### src/rtl/tlp_pkg.sv
// Shared definitions for the TLP class scheduler: default word width,
// traffic class codes, the link INIT state code and FSM state encodings.
package tlp_pkg;

  localparam int DATA_W_DEF = 12;

  typedef enum logic [1:0] {
    CLASS0 = 2'd0,
    CLASS1 = 2'd1,
    CLASS2 = 2'd2,
    CLASS3 = 2'd3
  } tlp_class_t;

  localparam logic [3:0] LINK_INIT = 4'b0001;

  typedef enum logic {
    IDLE = 1'b0,
    BUSY = 1'b1
  } sched_state_t;

  function automatic logic [3:0] onehot4(input logic [1:0] idx);
    return 4'b0001 << idx;
  endfunction

endpackage

### src/rtl/tlp_credit_counter.sv
// Per-class 4-bit credit counter. Loads MAX_CREDITS on reset or init,
// saturates on return, and a simultaneous return and spend cancel out.
module tlp_credit_counter #(
  parameter int MAX_CREDITS = 8
) (
  input  logic       clk,
  input  logic       reset,
  input  logic       inc,
  input  logic       dec,
  input  logic       init,
  output logic [3:0] count,
  output logic       nonzero
);

  localparam logic [3:0] MAX_CNT = 4'(MAX_CREDITS);

  // Credit count update; returns beyond MAX_CNT are dropped.
  always_ff @(posedge clk or posedge reset) begin
    if (reset) begin
      count <= MAX_CNT;
    end else if (init) begin
      count <= MAX_CNT;
    end else if (inc && !dec) begin
      if (count != MAX_CNT) count <= count + 4'd1;
    end else if (dec && !inc) begin
      count <= count - 4'd1;
    end
  end

  assign nonzero = (count != 4'd0);

endmodule

### src/rtl/tlp_class_scheduler.sv
// Round-robin scheduler across four TLP traffic classes with a one-word
// output register. Optional credit gating is enabled by defining
// TLP_SCHED_CREDIT_EN; without it every valid class is eligible.
module tlp_class_scheduler
  import tlp_pkg::*;
#(
  parameter int DATA_W      = DATA_W_DEF,
  parameter int MAX_CREDITS = 8
) (
  input  logic              clk,
  input  logic              reset,
  input  logic [3:0]        states,
  input  logic [DATA_W-1:0] req_data0,
  input  logic [DATA_W-1:0] req_data1,
  input  logic [DATA_W-1:0] req_data2,
  input  logic [DATA_W-1:0] req_data3,
  input  logic [3:0]        req_valid,
  output logic [3:0]        req_ready,
  input  logic [3:0]        credit_ret,
  output logic [DATA_W-1:0] out_data,
  output logic              out_valid,
  input  logic              out_ready,
  output logic [1:0]        grant_id
);

  sched_state_t      state, state_next;
  logic [1:0]        rr_ptr;
  logic [3:0]        elig;
  logic              flush, load, accept, found;
  logic [1:0]        pick, idx;
  logic [DATA_W-1:0] pick_data;

  assign flush = (states == LINK_INIT);
  assign load  = (!out_valid || out_ready) && !flush;

`ifdef TLP_SCHED_CREDIT_EN
  logic [3:0] has_credit;

  for (genvar gi = 0; gi < 4; gi++) begin : g_credit
    logic [3:0] unused_count;
    tlp_credit_counter #(.MAX_CREDITS(MAX_CREDITS)) u_cnt (
      .clk     (clk),
      .reset   (reset),
      .inc     (credit_ret[gi]),
      .dec     (req_ready[gi]),
      .init    (flush),
      .count   (unused_count),
      .nonzero (has_credit[gi])
    );
  end

  assign elig = req_valid & has_credit;
`else
  logic unused_credit_ret;
  assign unused_credit_ret = ^credit_ret;
  assign elig = req_valid;
`endif

  // Search classes rr_ptr+1 .. rr_ptr+4 and take the first eligible one.
  always_comb begin
    found = 1'b0;
    pick  = rr_ptr;
    idx   = rr_ptr;
    for (int k = 1; k <= 4; k++) begin
      idx = rr_ptr + 2'(k);
      if (!found && elig[idx]) begin
        found = 1'b1;
        pick  = idx;
      end
    end
  end

  assign accept    = load && found;
  assign req_ready = accept ? onehot4(pick) : 4'b0000;

  // Select the word offered by the picked class.
  always_comb begin
    pick_data = req_data0;
    case (pick)
      2'd1:    pick_data = req_data1;
      2'd2:    pick_data = req_data2;
      2'd3:    pick_data = req_data3;
      default: pick_data = req_data0;
    endcase
  end

  // Output FSM state register.
  always_ff @(posedge clk or posedge reset) begin
    if (reset) state <= IDLE;
    else       state <= state_next;
  end

  // Next state: BUSY while a word is held, IDLE once drained with nothing new.
  always_comb begin
    state_next = state;
    if (flush) begin
      state_next = IDLE;
    end else begin
      case (state)
        IDLE:    if (accept) state_next = BUSY;
        BUSY:    if (out_ready && !accept) state_next = IDLE;
        default: state_next = IDLE;
      endcase
    end
  end

  assign out_valid = (state == BUSY);

  // Output word register and round-robin pointer; data holds when not loading.
  always_ff @(posedge clk or posedge reset) begin
    if (reset) begin
      out_data <= '0;
      grant_id <= 2'd0;
      rr_ptr   <= 2'd3;
    end else if (flush) begin
      rr_ptr   <= 2'd3;
    end else if (accept) begin
      out_data <= pick_data;
      grant_id <= pick;
      rr_ptr   <= pick;
    end
  end

endmodule

### config.mk
export PLATFORM = asap7
export DESIGN_NAME = tlp_class_scheduler
export DESIGN_NICKNAME = d
export VERILOG_FILES = /design/src/rtl/tlp_pkg.sv /design/src/rtl/tlp_credit_counter.sv /design/src/rtl/tlp_class_scheduler.sv
export SDC_FILE = /design/constraint.sdc
export NUM_CORES = 1
export LEC_CHECK = 0
export BUFFER_PORTS_ARGS = -buffer_cell BUFx3_ASAP7_75t_R
export CAP_MARGIN = 25
export CORE_ASPECT_RATIO = 0.7
export CORE_MARGIN = 2.5
export CORE_UTILIZATION = 51
export CORNER = BC
export DETAILED_ROUTE_END_ITERATION = 6
export PLACE_DENSITY = 0.95
export SLEW_MARGIN = 10
export SYNTH_ARGS = -nofsm -noshare
export SYNTH_HDL_FRONTEND = slang
export SYNTH_SLANG_ARGS = --single-unit
### constraint.sdc
# times in ps, capacitances in fF
create_clock -name clk -period 450 [get_ports clk]
set_input_delay 0 -clock clk [delete_from_list [all_inputs] [get_ports clk]]
set_output_delay 0 -clock clk [all_outputs]
set_load 2 [all_outputs]
==> metrics.cfg, run 1 <==
[yosys]
yosys_warnings = 1
post-synth-top-count-cell = INVx1
syn_inst = 162
synth_common_cells = 22 x INVx1, 21 x AND3x1, 17 x DFFASRHQNx1
ys_ff_latch = 17
avgSynthCellArea_um2 = 0.123
ys_types = 24
synth_seq_area_share_pct = 32.3
synth_top_flop_cell = DFFASRHQNx1
synth_top_area_share_pct = 32.3
syn_area_um2 = 19.9
synthArstFlopShare_pct = 100
synth_area_leaders = DFFASRHQNx1 32%, AND3x1 9.2%, AND4x1 8.2%
synth_area_leader_cell = DFFASRHQNx1

[worst_setup_path]
r2r_cells = 6
crit-reg2reg-launch = rr_ptr[1]$_DFFE_PP1P_
worstReg2RegEnd = out_data[1]$_DFFE_PP0P_
path_class = flip-flop to output pin
crit_buf_inv = 1
critPathCaptureType = output pin
cp_max_fo = 17
r2r_slack_ps = 198
crit_chain = AND2x4 -> AO21x1 -> AOI22x1 -> AND2x2 -> AND3x1 -> BUFx3
critical_path.endpoint = req_ready[0]
crit_start = rr_ptr[1]$_DFFE_PP1P_
critical_path.top_delay_family = simple AND/OR/NAND/NOR gates
required_ps = 450
crit_cells = 6
crit_arrival_ps = 263
crit_path_top_delay_cell = DFFASRHQNx1
worstSetupStartpointType = flip-flop
slowest_delay_ps = 66

[floorplanning]
rows = 18
io_pins = 82
dieHeight_um = 10.2
die_w_um = 12.5
initial_utilization_pct = 55.4
dieArea_um2 = 128
core_um2 = 36.0

[pwr]
clock_power_share_pct = 8.7
p_leak_nw = 16.0
vdd_drop_max_v = 0.00287
power_density_nw_per_um2 = 11900
p_seq_share_pct = 29.3
power.share.switching_pct = 38.8
power_frac_comb_pct = 61.9
p_sw_w = 0.000130
p_int_w = 0.000205

[drt]
final_antenna_net_count = 0
vias = 1939
wl_per_cell_um = 2.11
drtIter0Drc = 106
drt-pass1-iter-count = 6
wl_um = 623
via_per_inst = 6.57
drc_errors = 0

[place]
portBuffers = 77
place_congestion = 0.521
dpl.cell_count = 278
hpwlAfterDp_um = 512
post-place-ws_ps = 204

[timing]
finalMaxSlewViolations = 0
grt_setup_unrepaired = false
clock-skew-final_ps = 1.94
slew_headroom_pct = 61.4
hold_viol = 0
fmaxAchievable_mhz = 3800
min_period_ps = 263
setup_viol = 0
setup_tns_ps = 0
finalCritPeriodShare_pct = 58.4
fin_ws_ps = 187
tightest_slew_ps = 124

[clock_tree]
postCtsSetupBuffers = 0
h-tree-depth = 1
cts_hold_buffers = 13
tritoncts = built
insertion_delay_ps = 32
clock-sinks = 17
numCtsBuffers = 3
clock-root-buffer = BUFx2
cts_resized = 0
clkTransAtPathRegs_ps = 21
clock_path_buffers = 2

[layout]
diodes = 0
fillerInstances = 203
areaGrowthSynthToFinish_pct = 40.8
fin_cells = 295
fin_nets = 323
drive_gt1_share_pct = 47.9

[grt]
grt_use_m4_pct = 4.22
grt_pass1_vias = 1730
grtUsagem3_pct = 9.79
grt_max_degree = 28
grtUsageTotal_pct = 5.81
grt_util_m2_pct = 11.3
grt_pass1_wl_um = 926
grt-ovfl-total = 0
grt_busiest_layer = M2

[run]
drv_cap = 0

[worst_hold_path]
hp-class = input port to async pin

[status]
status = completed

-- cell families (layout without fill, tap and decap cells) --
| group | Yosys count | after routing | synth area share [%] |
|---|---|---|---|
| other cells | 1 | 17 | 0.219 |
| simple gates | 66 | 66 | 30.9 |
| compound gates | 42 | 42 | 23.5 |
| buf+inv | 36 | 117 | 13.1 |
| flops | 17 | 17 | 32.3 |
-- worst min-delay path: cells and delay by family --
family / cells / cell delay, ps
buffers and inverters: 3 / 63
-- flip-flops by register name (all words and copies together), names as in the netlist --
signal	cells
out_valid	1
grant_id	2
out_data	12
rr_ptr	2
-- routing by layer --
| layer | up-vias | wire length (um) | part of all wire, % |
|---|---|---|---|
| M1 | 757 | - | - |
| M2 | 941 | 185 | 30 |
| M3 | 197 | 244 | 39 |
| M4 | 44 | 128 | 21 |
| M5 | 0 | 65 | 10 |
| M6 | 0 | 0 | 0 |
| M7 | - | 0 | 0 |
-- through the flow --
stage               cell area [um^2]  power [W]  util, %  hold slack (ps)
finish                          28.1   0.000335     78.1            0.544
global route                    28.1   0.000348     78.1             1.66
CTS                             28.1   0.000337     78.1            0.426
detailed placement              26.8   0.000306     74.6             21.4
global placement                26.8   0.000303     74.6             21.3
floorplan                       20.6   0.000265        -             9.39
-- power groups by stage --
stage                     logic (W)  registers, W  clock network [W]
after floorplan            0.000169     0.0000960                  0
after global placement     0.000204     0.0000992                  0
after detailed placement   0.000206     0.0000998                  0
after CTS                  0.000209     0.0000981          0.0000294
after global routing       0.000218     0.0000990          0.0000312
final                      0.000207     0.0000981          0.0000293
-- layout by cell type, fill, tap and decap left out, drive strengths merged, types with 9 or more instances in the layout --
master     Yosys  routed
AO221          9       9
BUF           13      94
OA21          12      12
AND2          14      14
AND3          21      21
AO21          15      15
INV           23      23
TIEHI          1      17
AND4          16      16
DFFASRHQN     17      17
-- how the worst min path moves through the flow --
| stage | depth (start not counted) | end | slack (ps) | start |
|---|---|---|---|---|
| CTS | 3 | out_data[7]$_DFFE_PP0P_ | 0.4 | reset |
| global placement | 3 | out_valid$_DFF_PP0_ | 21 | out_ready |
| global route | 3 | out_data[7]$_DFFE_PP0P_ | 2 | reset |
| floorplan | 1 | grant_id[0]$_DFFE_PP0P_ | 9 | reset |
| detailed placement | 3 | out_valid$_DFF_PP0_ | 21 | out_ready |
| finish | 3 | grant_id[0]$_DFFE_PP0P_ | 0.5 | reset |
-- area by class of cell --
cell class / instances / area [um^2] / area share, %
clock buffer: 4 / 0.292 / 1.04
inverter: 23 / 1.02 / 3.64
multi-input combinational: 108 / 10.8 / 38.6
sequential: 17 / 6.44 / 23.0
tap: 36 / 1.05 / 3.74
tie: 17 / 0.744 / 2.65
timing repair buffer: 90 / 7.68 / 27.4
(Power assumes the default switching activity.)
==> run 2, diff against run 1 <==
--- a/config.mk
+++ b/config.mk
@@ -9,10 +9,10 @@
 export CAP_MARGIN = 25
 export CORE_ASPECT_RATIO = 0.7
 export CORE_MARGIN = 2.5
-export CORE_UTILIZATION = 51
+export CORE_UTILIZATION = 42
 export CORNER = BC
 export DETAILED_ROUTE_END_ITERATION = 6
-export PLACE_DENSITY = 0.95
+export PLACE_DENSITY = 0.84
 export SLEW_MARGIN = 10
 export SYNTH_ARGS = -nofsm -noshare
 export SYNTH_HDL_FRONTEND = slang
==> constraint.sdc (replaced) <==
# times in ps, capacitances in fF
create_clock -name clk -period 230 [get_ports clk]
set_input_delay 0 -clock clk [delete_from_list [all_inputs] [get_ports clk]]
set_output_delay 0 -clock clk [all_outputs]
set_load 2 [all_outputs]
==> run 2 against run 1 <==
  * The run now ends with hold timing unresolved
  * Non-clock buffer count grew 15
  * Via count up 1.5%
  * Count of clock-buffer cells in the layout stayed put
  * Flip-flop and latch count unchanged
  * Clock skew increased by 1.3 ps
  * Total power rose by 110%
  * Worst setup slack got worse by 180 ps
  * Global-route usage is 0.32 points lower
  * Final cell count grew 6.4%
  * Sequential share of layout area decreased by 1.3 points
  * Die area up 12%
  * Critical endpoint is now out_data[7]$_DFFE_PP0P_
  * Highest routed layer unchanged
==> metrics.cfg, run 2 (same netlist as run 1, synthesis figures left out) <==
[timing]
timing.hold.ws_ps = -0.404
min_period_ps = 220
slew_headroom_pct = 64.7
tightest_slew_ps = 113
setup_tns_ps = 0
finalMaxSlewViolations = 0
hold_viol = 2
finalCritPeriodShare_pct = 95.5
clock-skew-final_ps = 3.26
setup_viol = 0
fin_ws_ps = 10.3
grt_setup_unrepaired = false
fmaxAchievable_mhz = 4550

[drt]
wl_m4_um = 113
drt-pass1-iter-count = 4
final_antenna_net_count = 0
routedLengthm2_um = 219
wl_per_cell_um = 2.11
via_per_inst = 6.27
drtIter0Drc = 65
wl_um = 664
vias = 1969
wl_m3_um = 264
drc_errors = 0

[worst_setup_path]
required_ps = 254
crit_chain = BUFx6f -> INVx2 -> AO22x1 -> AO221x1 -> BUFx3 -> AND3x1 -> OA21x2 -> BUFx2 -> AO221x1
crit_buf_inv = 4
slowest_delay_ps = 46
critical_path.top_delay_family = compound AO/OA/AOI/OAI gates
path_class = flip-flop to flip-flop
crit_arrival_ps = 243
crit_path_top_delay_cell = DFFASRHQNx1
critPathCaptureType = flip-flop
crit-reg2reg-launch = rr_ptr[1]$_DFFE_PP1P_
cp_common_cell = AO221x1
cp_max_fo = 17
crit_start = rr_ptr[1]$_DFFE_PP1P_
worstSetupStartpointType = flip-flop

[status]
violations = hold timing
status = complete, but fails checks

[floorplanning]
die_w_um = 13.2
dieHeight_um = 10.8
io_pins = 82
rows = 20
dieArea_um2 = 142
core_um2 = 44.0
initial_utilization_pct = 45.3

[layout]
fin_area_um2 = 29.7
post-route-util_pct = 67.5
multi_input_area_um2 = 10.9
fillerInstances = 252
final_common_cell = BUFx3
largest_reg_flops = 12
diodes = 0
seq_area_um2 = 6.44
drive_gt1_share_pct = 50.7
largest_register = out_data
fin_nets = 338
areaGrowthSynthToFinish_pct = 49.1
final_cell_mix = 87 x BUFx3, 22 x INVx1, 21 x AND3x1
reg.largest.list = out_data: 12 flops, grant_id: 2 flops, rr_ptr: 2 flops

[pwr]
clock_power_share_pct = 11.7
power_density_nw_per_um2 = 24200
p_int_w = 0.000451
power.share.switching_pct = 37.2
vdd_drop_max_v = 0.00797
p_sw_w = 0.000267
p_seq_share_pct = 25.7
power_frac_comb_pct = 62.6
p_leak_nw = 17.3

[grt]
grtUsageTotal_pct = 5.49
grt_pass1_vias = 1769
grt_pass1_wl_um = 983
grt-ovfl-total = 0
grt_max_degree = 18

[clock_tree]
clock-root-buffer = BUFx2
clkTransAtPathRegs_ps = 24
h-tree-depth = 1
numCtsBuffers = 3
clock_path_buffers = 2
tritoncts = built
insertion_delay_ps = 34
clock-sinks = 17

[place]
post_dp_cell_area_um2 = 27.6
place_congestion = 0.501
portBuffers = 77
post-place-ws_ps = 15.2
hpwlAfterDp_um = 532

[run]
drv_cap = 0

[worst_hold_path]
hp-class = input port to async pin

[run 2: cell types whose count changed in the layout (fill, tap and decap cells not counted)]
cell	change
BUFx12	+1
AND2x2	-1
BUFx6f	+1
BUFx3	+10
AND2x4	+1
BUFx2	+3
[run 2: per-stage QoR]
step | power, W | std cells
after floorplan | 0.000519 | 178
after global placement | 0.000614 | 290
after detailed placement | 0.000618 | 290
after CTS | 0.000713 | 309
after global routing | 0.000745 | 314
final | 0.000719 | 314
[run 2: path summary, 6_finish.rpt]
path,endpoint,slack (ps),depth (start not counted)
max,out_data[7]$_DFFE_PP0P_,10,9
min,out_valid$_DFF_PP0_,-0.4,3
max reg2reg,out_data[7]$_DFFE_PP0P_,10,9
min reg2reg,grant_id[1]$_DFFE_PP0P_,50,2
max in group asynchronous,rr_ptr[0]$_DFFE_PP1P_,182,3
min in group clk,out_data[9]$_DFFE_PP0P_,0.7,4
[run 2: final cells by class]
| cell class | count | share of cell area (%) |
|---|---|---|
| Timing Repair Buffer | 105 | 30.3 |
| Tie cell | 17 | 2.50 |
| Multi-Input combinational cell | 108 | 36.7 |
| Clock buffer | 4 | 1.52 |
| Inverter | 23 | 3.43 |
| Tap cell | 40 | 3.93 |
| Sequential cell | 17 | 21.7 |
[run 2: timing repair]
action	CTS	global route
hold buffers	13	4
pin swaps	0	0
endpoints found under the setup margin	2	2
gates resized for setup	0	1
setup buffers	2	1
hold endpoints to repair	26	3
[run 2: power groups by stage]
stage / Sequential (W) / Clock (W) / Combinational [W]
after floorplan: 0.000188 / 0 / 0.000331
after global placement: 0.000194 / 0 / 0.000420
after detailed placement: 0.000195 / 0 / 0.000423
after CTS: 0.000187 / 0.0000844 / 0.000442
after global routing: 0.000187 / 0.0000869 / 0.000472
final: 0.000185 / 0.0000843 / 0.000449
[run 2: per-layer routing]
layer / vias to the layer above / track usage [%] / part of all wire (%)
M4: 41 / 3.74 / 17
M7: - / 0 / 0
M2: 974 / 10.8 / 33
M1: 787 / - / -
M6: 0 / 0 / 0
M5: 0 / 3.34 / 9.9
M3: 167 / 9.38 / 40
[run 2: worst register-to-register path, stage by stage (launching register included)]
cell and delay [ps]:
DFFASRHQNx1 46, BUFx6f 18, INVx2 11, AO22x1 22, AO221x1 25, BUFx3 25, AND3x1 22, OA21x2 15
BUFx2 12, AO221x1 13
==> run 3, diff against run 2 <==
--- a/config.mk
+++ b/config.mk
@@ -5,6 +5,7 @@
 export SDC_FILE = /design/constraint.sdc
 export NUM_CORES = 1
 export LEC_CHECK = 0
+export ABC_AREA = 0
 export BUFFER_PORTS_ARGS = -buffer_cell BUFx3_ASAP7_75t_R
 export CAP_MARGIN = 25
 export CORE_ASPECT_RATIO = 0.7
==> constraint.sdc (replaced) <==
# times in ps, capacitances in fF
create_clock -name clk -period 230 [get_ports clk]
set_input_delay 34.5 -clock clk [delete_from_list [all_inputs] [get_ports clk]]
set_output_delay 34.5 -clock clk [all_outputs]
set_load 2 [all_outputs]
==> run 3 against run 2 <==
  * Die area is the same
  * Cell area is 0.64% lower
  * Critical path type is now flip-flop to output pin
  * First-iteration DRC count is 38% lower
  * The flow finishes with violations (setup timing)
  * Largest power group unchanged
  * Wire length increased by 0.75%
  * Maximum frequency shrank 6.4%
==> metrics.cfg, run 3 (same netlist as run 1, synthesis figures left out) <==
[timing]
setup_tns_ps = -7.98
finalCritPeriodShare_pct = 102
grt_setup_unrepaired = true
finalMaxSlewViolations = 0
tightest_slew_ps = 43.8
slew_headroom_pct = 86.3
timing.hold.ws_ps = 16.5
fin_ws_ps = -4.75
hold_viol = 0
clock-skew-final_ps = 2.70
setup_viol = 3
fmaxAchievable_mhz = 4260
min_period_ps = 235

[worst_setup_path]
crit-reg2reg-launch = rr_ptr[1]$_DFFE_PP1P_
cp_max_fo = 5
worstSetupStartpointType = flip-flop
required_ps = 196
critPathCaptureType = output pin
path_class = flip-flop to output pin
r2r_cells = 10
crit_arrival_ps = 200
r2r_slack_ps = 2
worstReg2RegEnd = out_data[3]$_DFFE_PP0P_

[drt]
drt-pass1-iter-count = 4
final_antenna_net_count = 0
wl_per_cell_um = 2.18
drc_errors = 0
vias = 2004
drtIter0Drc = 40
wl_um = 669
via_per_inst = 6.53

[pwr]
power_frac_comb_pct = 66.3
clock_power_share_pct = 8.0
power_density_nw_per_um2 = 24600
p_total_w = 0.000725
p_seq_share_pct = 25.7
p_leak_nw = 17.4
p_sw_w = 0.000273
p_int_w = 0.000453
vdd_drop_max_v = 0.00696
power.share.switching_pct = 37.6

[floorplanning]
core_um2 = 44.0
initial_utilization_pct = 45.3
dieHeight_um = 10.8
rows = 20
die_w_um = 13.2
io_pins = 82
dieArea_um2 = 142

[clock_tree]
h-tree-depth = 1
clock-root-buffer = BUFx2
tritoncts = built
clock_path_buffers = 2
clock-sinks = 17
clkTransAtPathRegs_ps = 22
insertion_delay_ps = 33
numCtsBuffers = 3
cts_hold_buffers = 0

[layout]
diodes = 0
reg.largest.list = out_data: 12 flops, grant_id: 2 flops, rr_ptr: 2 flops
drive_gt1_share_pct = 49.8
fin_nets = 331
fin_cells = 307
areaGrowthSynthToFinish_pct = 48.1
largest_register = out_data
final_cell_mix = 93 x BUFx3, 22 x INVx1, 21 x AND3x1
largest_reg_flops = 12
final_common_cell = BUFx3

[run]
drv_cap = 0

[place]
portBuffers = 77
post-place-ws_ps = 12.7
dpl.cell_count = 290
place_congestion = 0.508
hpwlAfterDp_um = 527

[grt]
grt_max_degree = 25
grt-ovfl-total = 0
grt_pass1_vias = 1802
grtUsageTotal_pct = 5.38
grt_pass1_wl_um = 967

[status]
status = complete, but fails checks
violations = setup timing

[worst_hold_path]
hp-class = input port to async pin

[run 3: changes by cell type in the layout (fill, tap and decap cells not counted), sizes merged]
cell,before,now
OA21,12,13
BUF,109,101
[run 3: worst max path at each step]
stage | slack [ps] | startpoint | end
global placement | 14 | rr_ptr[1]$_DFFE_PP1P_ | req_ready[1]
floorplan | 18 | rr_ptr[1]$_DFFE_PP1P_ | req_ready[0]
global route | -11 | rr_ptr[1]$_DFFE_PP1P_ | req_ready[3]
detailed placement | 13 | rr_ptr[1]$_DFFE_PP1P_ | out_data[10]$_DFFE_PP0P_
CTS | -6 | rr_ptr[1]$_DFFE_PP1P_ | req_ready[3]
finish | -5 | rr_ptr[1]$_DFFE_PP1P_ | req_ready[3]
[run 3: final cells by class]
| type | count | area, um^2 |
|---|---|---|
| clock buffers | 4 | 0.292 |
| repair buffers | 97 | 8.72 |
| fillers | 250 | 14.5 |
| well taps | 40 | 1.17 |
| multi-input cells | 109 | 11.1 |
| tie cells | 17 | 0.744 |
| flip-flops and latches | 17 | 6.44 |
| inverters | 23 | 1.04 |
[run 3: worst max-delay path: stages, from the launching register on]
cell,delay [ps]
DFFASRHQNx1,48
BUFx6f,19
INVx3,7
AO22x2,18
AO221x1,26
BUFx3,16
AND3x1,18
BUFx3,14
[run 3: power groups by stage]
| stage | Combinational (W) | Sequential (W) | Clock [W] |
|---|---|---|---|
| 4_1_cts | 0.000476 | 0.000187 | 0.0000585 |
| 5_1_grt | 0.000499 | 0.000189 | 0.0000608 |
| 6_report | 0.000481 | 0.000186 | 0.0000578 |
| 3_3_place_gp | 0.000417 | 0.000194 | 0 |
| 2_1_floorplan | 0.000331 | 0.000188 | 0 |
| 3_5_place_dp | 0.000421 | 0.000195 | 0 |
[run 3: routing by layer]
metal	vias to the layer above	track usage (%)	wire [um]	part of all wire (%)
M1	775	-	-	-
M2	1013	9.97	208	31
M3	173	10.1	287	43
M4	43	3.68	118	18
M5	0	2.85	55	8.2
M6	0	0	0	0
M7	-	0	0	0
[run 3: through the flow]
step	utilization, %	cell area, um^2
2_1_floorplan	-	20.6
3_3_place_gp	62.9	27.7
3_5_place_dp	62.9	27.7
4_1_cts	66.6	29.3
5_1_grt	67.1	29.5
6_report	67.1	29.5
[run 3: repair_timing]
item,4_1_cts,5_1_grt
endpoints found under the setup margin,4,5
gates cloned,1,0
pin swaps,4,2
setup buffers,12,1
gates resized for setup,6,2
